$ cat config.mk
export PLATFORM = asap7
export DESIGN_NAME = prog_counter
export DESIGN_NICKNAME = d
export VERILOG_FILES = /design/src/rtl/prog_counter.sv
export SDC_FILE = /design/constraint.sdc
export NUM_CORES = 1
export LEC_CHECK = 0
export ABC_AREA = 1
export BUFFER_PORTS_ARGS = -buffer_cell BUFx4_ASAP7_75t_R
export CELL_PAD_IN_SITES_DETAIL_PLACEMENT = 1
export CELL_PAD_IN_SITES_GLOBAL_PLACEMENT = 1
export CORE_UTILIZATION = 48
export CORNER = BC
export DETAILED_ROUTE_END_ITERATION = 6
export PLACE_DENSITY = 0.79
export SLEW_MARGIN = 20
export SYNTH_ARGS = -nofsm -noshare
export SYNTH_HDL_FRONTEND = slang
export SYNTH_SLANG_ARGS = --single-unit
$ cat constraint.sdc
# times in ps, capacitances in fF
create_clock -name clk -period 264 [get_ports clk]
set_input_delay 66 -clock clk [delete_from_list [all_inputs] [get_ports clk]]
set_output_delay 66 -clock clk [all_outputs]
set_load 5 [all_outputs]
$ cat src/rtl/prog_counter.sv
// Prescaled up/down counter with load, programmable modulus, wrap/saturate
// mode, terminal-count pulse and sticky overflow flag. Single clock domain.
// Optional feature macro: PROG_COUNTER_STEP_EN adds a 'step' input that forces
// one count update independent of en and the prescaler.
module prog_counter #(
    parameter int unsigned WIDTH   = 4,
    parameter int unsigned MODULUS = 16,
    parameter int unsigned DIV_MAX = 50_000_000,
    parameter int unsigned DIV_W   = 26
) (
    input  logic             clk,
    input  logic             clr,
    input  logic             en,
    input  logic             up,
    input  logic             sat,
    input  logic             load,
    input  logic [WIDTH-1:0] load_val,
    input  logic             ovf_clr,
`ifdef PROG_COUNTER_STEP_EN
    input  logic             step,
`endif
    output logic [WIDTH-1:0] out,
    output logic             tick,
    output logic             tc,
    output logic             ovf
);

    localparam logic [WIDTH-1:0] MAX_VAL  = WIDTH'(MODULUS - 1);
    localparam logic [WIDTH:0]   MOD_EXT  = (WIDTH+1)'(MODULUS);
    localparam logic [DIV_W-1:0] DIV_LAST = DIV_W'(DIV_MAX - 1);

    logic [DIV_W-1:0] div_cnt;
    logic             tick_i;
    logic             step_i;
    logic             upd;
    logic             at_end;
    logic [WIDTH-1:0] next_out;
    logic [WIDTH-1:0] load_clamped;

    assign tick_i = en && (div_cnt == DIV_LAST);

`ifdef PROG_COUNTER_STEP_EN
    assign step_i = step;
`else
    assign step_i = 1'b0;
`endif

    // A step coincident with a prescaler tick still yields a single update.
    assign upd    = tick_i | step_i;
    assign at_end = up ? (out == MAX_VAL) : (out == '0);

    // Clamp out-of-range load values to the top of the count range.
    assign load_clamped = ({1'b0, load_val} < MOD_EXT) ? load_val : MAX_VAL;

    // Next count for an update: step within range, else wrap or hold at the end.
    always_comb begin
        next_out = out;
        if (at_end) begin
            if (!sat) begin
                next_out = up ? '0 : MAX_VAL;
            end
        end else begin
            next_out = up ? out + WIDTH'(1) : out - WIDTH'(1);
        end
    end

    // Prescaler: runs while enabled, restarts on load, holds while disabled.
    always_ff @(posedge clk) begin
        if (clr) begin
            div_cnt <= '0;
        end else if (load) begin
            div_cnt <= '0;
        end else if (en) begin
            div_cnt <= tick_i ? '0 : div_cnt + DIV_W'(1);
        end
    end

    // Count register, tick/tc pulses and sticky overflow; load beats update.
    always_ff @(posedge clk) begin
        if (clr) begin
            out  <= '0;
            tick <= 1'b0;
            tc   <= 1'b0;
            ovf  <= 1'b0;
        end else begin
            tick <= 1'b0;
            tc   <= 1'b0;
            if (load) begin
                out <= load_clamped;
            end else if (upd) begin
                out  <= next_out;
                tick <= 1'b1;
                tc   <= at_end;
            end
            if (upd && !load && at_end) begin
                ovf <= 1'b1;
            end else if (ovf_clr) begin
                ovf <= 1'b0;
            end
        end
    end

endmodule

==> summary.md, run 1 <==
| Metric | Value |
|---|---|
| Routed via count | 2083 |
| Clock skew | 3.219 ps |
| Clk buf depth | 2 |
| CP max FO | 6 |
| Max VDD drop | 2.326 mV |
| Setup violators final | 0 |
| Total core area | 66.05 µm² |
| Antenna Cells | 0 |
| #FFs+latches synth | 33 |
| Slew Viols, Final | 0 |
| Initial core utilization | 0.4876 |
| Row count | 30 |
| Fin crit share | 0.7947 |
| Crit-path max cell delay | 56 ps |
| Share of layout cells above drive strength 1 | 0.2438 |
| Core Util, Final | 0.5448 |
| Synth top cells by count | 40 x NOR2x1, 34 x INVx1, 33 x DFFHQNx1 |
| P_leak | between 15 and 20 nW |
| CTS Buf Count | 5 |
| Final ANT Viol Nets | 0 |
| Number of port buffers | 17 |
| Avg WL per Cell | roughly 1.6 µm |
| Cts hold-fix bufs | 0 |
| Worst slew margin | 0.7531 |
| WL final | 561 µm |
| Clock sink count | 33 |
| Synth Instances | about 270 |
| Largest net degree at the start of global routing | 12 |
| GRT Util Overall | 0.07347 |
| Post-synth ARST share | 0 |
| DRC | 0 |
| CTS HTree Levels | 2 |
| Worst Hold Class | in -> reg |
| Ys flop type | DFFHQNx1 |
| Register area share after synthesis | 0.2988 |
| Final Hold Fails | 0 |
| Vias in the first global route | around 2100 |
| Min cycle time layout | 209.8 ps |
| RSZ-0062 raised after global routing | false |
| Vias/cell | 6.073 |
| Worst-path cell chain | INVx1 > BUFx4 |
| Crit-path slowest cell | DFFHQNx1 |
| Total Power | about 0.00039 W |
| Peak Freq | 4767 MHz |
| Worst flop-to-flop path startpoint | div_cnt[18] |
| Clock-pin slew on the worst setup and hold paths | approximately 24 ps |
| CP arrival | around 140 ps |
| Setup TNS | 0 ps |
| CP bufs+invs | 2 |
| Largest cells by area after synthesis | DFFHQNx1 30%, NOR2x1 11%, NAND2x1 6.8% |
| CP delay by family, top | flip-flops |
| Share of the synthesized area in the top cell type | 0.2988 |
| CP Launch Type | register |
| Die area | between 100 and 150 µm² |
| PostCTS Resize Cnt | 0 |
| Final Wtd Congestion | roughly 0.51 |
| GR Overflow Total | 0 |
| Number of detailed-route iterations in the first pass | 2 |
| Worst EP required | 198 ps |
| Net Count, Synth | 277 |
| Crit end category | output pin |
| Netlist cell types | 30 |
| Worst skew pair latency | 38 ps |
| Status | completed |
| Critical Path Start | out[0] |
| Starting DRT DRC Count | 17 |
| Syn_area_per_cell | between 0.1 and 0.15 µm² |
| CTS tree | built |
| Max Cap Violations | 0 |
| Layout overhead on the synthesized area | 11.73% |
| Hold Crit Start | clr |
| DIE WIDTH | 10.19 µm |
| Detail Placement HPWL | 459.2 µm |
| Post-Syn Area | approximately 32 µm² |
| Root Buffer Master | BUFx2 |
| Dominant cell type by area after synthesis | DFFHQNx1 |
| First-pass GRT wire length | 951 µm |
| # nets final | 294 |
| Top-count cell post-synth | NOR2x1 |
| Power Density | 10780 nW/µm² |
| Worst slew pin tran | 79.01 ps |
| Setup Buffers After CTS | 0 |
| Hold WS | 36.71 ps |
| Boundary Pins | 18 |
| Height of the die | 10.19 µm |
| CP Class | reg -> out |
| Syn. warnings | 1 |
logic make-up (layout without fill, tap and decap cells):
group                      Yosys count  after routing  synth area share
DFF                                 33             33            0.2988
adders and majority gates            1              1          0.006338
xor gates and xnor gates             4              4           0.01992
AOI/OAI and AO/OA                   41             41            0.1431
buffers and inverters               45             63           0.07469
and+or+nand+nor                    141            141            0.4572
registers in the layout, summed over array words and instances, names as in the netlist:
register and flops:
out 4, tc 1, ovf 1, div_cnt 26, tick 1
worst register-to-register path, delay by kind of cell, from the launching register on:
kind                   cells  stage delay (ps)
AOI/OAI and AO/OA          3               55
buffers and inverters      2               38
DFF                        1               51
and+or+nand+nor            4               53
final timing paths:
kind | end | slack, ps | cells past startpoint
max | out[0] | 54 | 2
min | out[1] | 37 | 2
max reg2reg | div_cnt[17] | 57 | 9
min reg2reg | div_cnt[5] | 47 | 1
metal layers:
layer	global-route usage	share of wire	wire length, µm
M2	0.1642	0.42	237
M3	0.1489	0.50	279
M4	0.01895	0.043	24
M5	0.02435	0.034	19
M6	0	0	0
M7	0	0	0
where the power goes:
group | total [W] | switching [W] | leakage (nW) | internal (W)
sequential | 0.000193 | 0.00000351 | 5.43 | 0.000189
combinational | 0.0000471 | 0.0000266 | 13.7 | 0.0000205
clock | 0.000148 | 0.0000664 | 0.718 | 0.0000813
cell type report:
type | count | area, µm²
tap | 60 | 1.750
timing repair buffer | 18 | 1.823
sequential | 33 | 9.623
inverter | 37 | 1.706
clock buffer | 8 | 0.9040
fill | 489 | 30.06
multi-input combinational | 187 | 20.18
stage by stage:
stage	setup slack, ps	area, µm²	std cells
after floorplan	62.60	32.21	265
after global placement	32.90	35.08	335
after detailed placement	30.94	35.08	335
after CTS	52.46	35.98	343
after global routing	47.50	35.98	343
final	54.20	35.98	343
cells in the final DEF, fill, tap and decap left out, drive strengths merged:
cell	count
NOR3	10
OA21	4
NAND3	11
OR4	1
AND2	15
AOI21	8
OR3	1
NOR2	48
OR2	3
DFFHQN	33
OAI21	16
XNOR2	1
AOI211	3
AND4	1
XOR2	3
AO21	10
FA	1
NAND2	28
AND3	23
INV	37
BUF	26
No activity file was read; power rests on OpenSTA's default activity.
==> inputs of run 2 (changes only) <==
- ABC_AREA: 1 -> 0
- CORE_UTILIZATION: 48 -> 47
- PLACE_DENSITY: 0.79 -> 0.78
- clock period: 264 -> 210 ps (I/O delays scaled with it)
==> run 2 against run 1 <==
Area after synthesis is 21% lower. Non-clock buffer count increased by 32. Combinational power up 21%. Hold slack got worse by 3.2 ps. Clock power is 32% higher. Utilization up 7.8 points. Synthesized cell count down 26%. Largest power group unchanged.
==> summary.md, run 2 <==
| Metric | Value |
|---|---|
| WL final | 487 µm (-13%) |
| Worst EP required | 241 ps (+43 ps) |
| #FFs+latches synth | 33 (unchanged) |
| Row count | 26 (-13%) |
| Slew Viols, Final | 0 (unchanged) |
| Crit end category | register |
| Vias/cell | 6.263 (+3.1%) |
| GR Overflow Total | 0 (unchanged) |
| DIE WIDTH | 9.342 µm (-8.3%) |
| First-pass GRT wire length | 820 µm (-14%) |
| Worst Hold Class | in -> reg |
| Fin crit share | 0.9948 |
| Cts hold-fix bufs | 0 (unchanged) |
| Top-count cell post-synth | DFFHQNx1 |
| Power Density | 15540 nW/µm² (+44%) |
| Height of the die | 9.342 µm (-8.3%) |
| CP Launch Type | register |
| Dominant cell type by area after synthesis | DFFHQNx1 |
| Largest Register | div_cnt |
| Largest net degree at the start of global routing | 13 (+1) |
| Peak Freq | 4787 MHz |
| Commonest cells after routing, fill and taps aside | 33 x DFFHQNx1, 32 x BUFx3, 22 x INVx1 |
| Share of layout cells above drive strength 1 | 0.4367 (+0.1929) |
| # nets final | 256 (-13%) |
| R2r setup slk | 1 ps (-56 ps) |
| Syn. warnings | 1 (unchanged) |
| Switching Fraction | 0.2382 (-0.01080) |
| Routed via count | 1860 (-11%) |
| Share of the synthesized area in the top cell type | 0.3797 (+0.08097) |
| Clock skew | 3.818 ps (+0.5988 ps) |
| Post-Syn Area | 25.34 µm² (-21%) |
| Layout overhead on the synthesized area | 25.78% |
| Worst slew pin tran | 54.76 ps (-24.25 ps) |
| CP max FO | 7 (+1) |
| Register area share after synthesis | 0.3797 (+0.08097) |
| Root Buffer Master | BUFx2 |
| Ys flop type | DFFHQNx1 |
| Total Power | 0.0004952 W (+28%) |
| Initial core utilization | 0.4952 (+0.007516) |
| Comb pwr share | 0.115 (-0.007) |
| Critical Path Start | div_cnt[5] |
| Clock-pin slew on the worst setup and hold paths | 26 ps (+2 ps) |
| Post-synth ARST share | 0 (unchanged) |
| CP endpoint | div_cnt[17] |
| Syn_area_per_cell | 0.1299 µm² (+6.9%) |
| CTS Buf Count | 5 (unchanged) |
| Number of port buffers | 17 (unchanged) |
| Final ANT Viol Nets | 0 (unchanged) |
| Clk buf depth | 2 (unchanged) |
| Largest registers | div_cnt: 26 flops, out: 4 flops |
| Net Count, Synth | 207 (-25%) |
| CTS HTree Levels | 2 (unchanged) |
| Max VDD drop | 3.864 mV (+66%) |
| Synth top cells by count | 33 x DFFHQNx1, 22 x INVx1, 17 x OR3x1 |
| Clock sink count | 33 (unchanged) |
| Synth Instances | 195 (-26%) |
| Number of flip-flops in the largest register | 26 (unchanged) |
| Starting DRT DRC Count | 31 (+14) |
| GRT Util Overall | 0.07228 (-0.001187) |
| CTS tree | built |
| Boundary Pins | 18 (unchanged) |
| Int Power | 0.0003772 W (+30%) |
| Sequential share of power | 0.488 (-0.009) |
| Clock group share of total power | 0.397 (+0.016) |
| Commonest non-fill, non-tap cell in the layout | DFFHQNx1 |
| Worst slew margin | 0.8289 (+0.07579) |
| CP Class | reg -> reg |
| Largest cells by area after synthesis | DFFHQNx1 38%, XOR2x2 7.6%, OR4x1 6.4% |
| RR Endpoint | div_cnt[17] |
| Number of detailed-route iterations in the first pass | 4 (+2) |
| Netlist cell types | 26 (-13%) |
| Total core area | 51.18 µm² (-23%) |
| Vias in the first global route | 1894 (-10%) |
| Antenna Cells | 0 (unchanged) |
| Worst flop-to-flop path startpoint | div_cnt[5] |
| Final Hold Fails | 0 (unchanged) |
| Status | completed |
| Max Cap Violations | 0 (unchanged) |
| P_leak | 22.49 nW (+13%) |
| DRC | 0 (unchanged) |
| Detail Placement HPWL | 383.8 µm (-16%) |
| Worst skew pair latency | 39 ps (about the same) |
| Final Wtd Congestion | 0.5100 (-0.43%) |
| CP arrival | 240 ps (+96 ps) |
| Net Sw Power | 0.0001179 W (+22%) |
| Core Util, Final | 0.6228 (+0.07798) |
| R2R cell count | 5 (-4) |
| Die area | 87.27 µm² (-16%) |
| Avg WL per Cell | 1.640 µm (+0.25%) |
| RSZ-0062 raised after global routing | true |
| Setup violators final | 0 (unchanged) |
| Min cycle time layout | 208.9 ps |
-- run 2: how the worst min path moves through the flow --
| stage | from | slack [ps] | cells after the start | end |
|---|---|---|---|---|
| after detailed placement | ovf | 46 | 2 | ovf |
| after floorplan | div_cnt[5] | 44 | 2 | div_cnt[5] |
| after global placement | ovf | 46 | 2 | ovf |
| after global routing | en | 31 | 2 | div_cnt[0] |
| after CTS | en | 32 | 2 | div_cnt[0] |
| final | en | 33 | 2 | div_cnt[0] |
-- run 2: through the flow --
step                std cells  setup slack, ps  setup TNS, ps  cell area (µm²)  hold WS, ps
detailed placement        288           -7.747         -34.57            30.78        46.27
floorplan                 195           -2.120         -4.233            25.37        44.16
CTS                       296           0.4300              0            31.77        31.99
global placement          288           -6.064         -22.55            30.78        45.81
finish                    297            1.082              0            31.87        33.48
global route              297           -3.437         -5.453            31.87        30.73
-- run 2: repair_timing --
item                       CTS  global route
setup endpoints to repair    2             3
setup buffers                0             1
gates resized for setup      0             1
pin swaps                    1             1
-- run 2: critical path: stages (launching register included) --
cell	delay, ps
DFFHQNx1	42
OR4x1	36
OR5x2	45
OR5x1	37
XOR2x2	26
AND2x2	14
-- run 2: layout make-up --
| class | count | area, µm² |
|---|---|---|
| multi-input cells | 132 | 14.10 |
| fillers | 404 | 19.30 |
| inverters | 22 | 0.9623 |
| repair buffers | 50 | 4.680 |
| well taps | 52 | 1.516 |
| flip-flops and latches | 33 | 9.623 |
| clock buffers | 7 | 0.9185 |
| clock inverters | 1 | 0.07290 |
-- run 2: kinds of logic after synthesis --
kind of cell | share of synthesized area
DFF | 0.3797
and+or+nand+nor | 0.3521
xor gates and xnor gates | 0.1013
adders and majority gates | 0.008055
buffers and inverters | 0.06444
AOI/OAI and AO/OA | 0.09436
-- run 2: power groups by stage --
stage	Clock [W]	Combinational, W	Sequential [W]
6_report	0.000196	0.0000569	0.000242
5_1_grt	0.000205	0.0000592	0.000242
4_1_cts	0.000199	0.0000572	0.000242
3_5_place_dp	0	0.0000571	0.000251
3_3_place_gp	0	0.0000559	0.000251
2_1_floorplan	0	0.0000378	0.000252
-- run 2: per-layer routing --
metal | share of wire | wire [µm] | global-route usage
M7 | 0 | 0 | 0
M6 | 0 | 0 | 0
M5 | 0.025 | 12 | 0.02056
M4 | 0.062 | 30 | 0.02672
M3 | 0.53 | 259 | 0.1663
M2 | 0.38 | 184 | 0.1332
==> inputs of run 3 (changes only) <==
- CORE_UTILIZATION: 47 -> 48
- CTS_BUF_LIST: default -> BUFx8_ASAP7_75t_R
- PLACE_DENSITY: 0.78 -> 0.79
==> run 3 against run 2 <==
Count of clock-buffer cells in the layout is 1 lower. Die area is 1.6% lower. Sequential cell count stayed put. Critical path type unchanged. Largest power group unchanged. Cell count is 0.67% lower. Maximum frequency is 2.1% higher. Sequential power hardly changed. Wire length is 5.5% higher. Hold slack better by 3.7 ps. Critical endpoint unchanged. Total power is 6.9% higher. Register-to-register slack better by 4 ps. Clock power is 16% higher.
==> summary.md, run 3 (synthesized netlist as in run 2, its figures left out) <==
| Metric | Value |
|---|---|
| M2 wire length | 194 µm (+5.4%) |
| Final Hold Fails | 0 (unchanged) |
| WL final | 514 µm (+5.5%) |
| Total core area | 50.80 µm² (-0.74%) |
| Number of flip-flops in the largest register | 26 (unchanged) |
| Hold path endpoint | div_cnt[0] |
| Dpl cells | 287 (-0.35%) |
| Root Buffer Master | BUFx8 |
| Number of port buffers | 17 (unchanged) |
| Clk buf depth | 2 (unchanged) |
| RR Endpoint | div_cnt[17] |
| Avg WL per Cell | 1.742 µm (+6.3%) |
| CP Launch Type | register |
| # nets final | 254 (-0.78%) |
| Fin area | 31.86 µm² (about the same) |
| Initial core utilization | 0.4988 (+0.003694) |
| Die area | 85.84 µm² (-1.6%) |
| Largest registers | div_cnt: 26 flops, out: 4 flops |
| Share of layout cells above drive strength 1 | 0.4321 (-0.004636) |
| Row count | 26 (unchanged) |
| Worst slew margin | 0.8262 (-0.002737) |
| Crit-path slowest cell | OR5x2 |
| Hold Crit Start | en |
| Final non-filler cell total | 295 (-0.67%) |
| Post-placement cell area | 30.63 µm² (-0.47%) |
| Peak Freq | 4886 MHz (+2.1%) |
| CTS tree | built |
| CP Class | reg -> reg |
| Commonest non-fill, non-tap cell in the layout | DFFHQNx1 |
| GR Overflow Total | 0 (unchanged) |
| Min cycle time layout | 204.7 ps (-4.243 ps) |
| Max VDD drop | 4.395 mV (+14%) |
| R2R cell count | 5 (unchanged) |
| RSZ-0062 raised after global routing | false |
| Power Density | 16610 nW/µm² (+6.9%) |
| Worst Hold Class | in -> reg |
| Status | completed |
| Clock sink count | 33 (unchanged) |
| Worst slew pin tran | 55.63 ps (+0.8759 ps) |
| Worst-path cell chain | OR4x1 > OR5x2 > OR5x1 > XOR2x2 > AND2x2 |
| Number of detailed-route iterations in the first pass | 4 (unchanged) |
| PostCTS Resize Cnt | 0 (unchanged) |
| Largest net degree at the start of global routing | 13 (unchanged) |
| First-pass GRT wire length | 884 µm (+7.8%) |
| Core Util, Final | 0.6272 (+0.004361) |
| Height of the die | 9.265 µm (-0.82%) |
| Worst hold stages | 2 (unchanged) |
| CP arrival | 233 ps (-7 ps) |
| Worst skew pair latency | 36 ps (-3 ps) |
| Final ANT Viol Nets | 0 (unchanged) |
| Antenna Cells | 0 (unchanged) |
| Worst flop-to-flop path startpoint | div_cnt[5] |
| DIE WIDTH | 9.265 µm (-0.82%) |
| Layout overhead on the synthesized area | 25.72% (about the same) |
| Worst EP required | 238 ps (-3 ps) |
| Max Cap Violations | 0 (unchanged) |
| Fin crit share | 0.9746 (-0.02020) |
| Detail Placement HPWL | 402.5 µm (+4.9%) |
| Largest Register | div_cnt |
| CTS HTree Levels | 2 (unchanged) |
| Boundary Pins | 18 (unchanged) |
| Starting DRT DRC Count | 18 (-42%) |
| Setup violators final | 0 (unchanged) |
| Setup Buffers After CTS | 0 (unchanged) |
| Clock-pin slew on the worst setup and hold paths | 12 ps (-14 ps) |
| Vias in the first global route | 1980 (+4.5%) |
| CTS Buf Count | 5 (unchanged) |
| Slew Viols, Final | 0 (unchanged) |
| Cts hold-fix bufs | 0 (unchanged) |
| Crit end category | register |
| Commonest cells after routing, fill and taps aside | 33 x DFFHQNx1, 31 x BUFx3, 22 x INVx1 |
| CP max FO | 7 (unchanged) |
| Hold WS | 37.22 ps (+3.738 ps) |
| Final Wtd Congestion | 0.5290 (+3.7%) |
| Vias/cell | 6.271 (+0.14%) |
| Clock skew | 2.237 ps (-1.581 ps) |
| GRT Util Overall | 0.07851 (+0.006228) |
| Crit-path max cell delay | 46 ps (about the same) |
| Setup WS post-layout | 5.325 ps (+4.243 ps) |
| R2r setup slk | 5 ps (+4 ps) |
| Worst slack at placement | -5.745 ps (+2.003 ps) |
| P_leak | 22.23 nW (-1.1%) |
| Filler cells | 385 (-4.7%) |
| M3 wire len | 283 µm (+9.3%) |
| WL M4 | 26 µm (-13%) |
| Routed via count | 1850 (-0.54%) |
| DRC | 0 (unchanged) |
[run 3: worst max path at each step]
stage                start           to  slack, ps  depth (start not counted)
2_1_floorplan   div_cnt[3]  div_cnt[17]         -2                          6
3_3_place_gp            en  div_cnt[23]         -3                          6
3_5_place_dp            en  div_cnt[19]         -6                          6
4_1_cts         div_cnt[5]  div_cnt[17]        0.1                          5
5_1_grt        div_cnt[14]       out[1]        0.9                          6
6_report        div_cnt[5]  div_cnt[17]          5                          5
[run 3: routing by layer]
metal	GRT usage	part of all wire	up-vias
M1	-	-	771
M2	0.1522	0.38	1011
M3	0.1809	0.55	55
M4	0.02502	0.051	13
M5	0.01824	0.019	0
M6	0	0	0
M7	0	0	-
[run 3: cell type report]
type                    instances  area (µm²)  area share
clock inverters                 2      0.1604    0.005034
multi-input cells             132       14.10      0.4426
flip-flops and latches         33       9.623      0.3021
inverters                      22      0.9623     0.03021
clock buffers                   6       1.050     0.03295
well taps                      52       1.516     0.04760
repair buffers                 48       4.447      0.1396
[run 3: worst max-delay path: cells and delay by family, from the launching register on]
family	cells	cell delay, ps
xor+xnor	1	25
flops	1	39
simple gates	4	132
[run 3: power breakdown]
| group | internal [W] | switching [W] | total, W |
|---|---|---|---|
| Combinational | 0.0000295 | 0.0000276 | 0.0000571 |
| Sequential | 0.000241 | 0.00000311 | 0.000244 |
| Clock | 0.000134 | 0.0000939 | 0.000228 |
| Total | 0.000405 | 0.000125 | 0.000529 |
[run 3: metrics by stage]
step	TNS, ps	power [W]
2_1_floorplan	-4.233	0.0002896
5_1_grt	0	0.0005387
3_3_place_gp	-11.37	0.0003073
3_5_place_dp	-25.16	0.0003087
4_1_cts	0	0.0005302
6_report	0	0.0005293
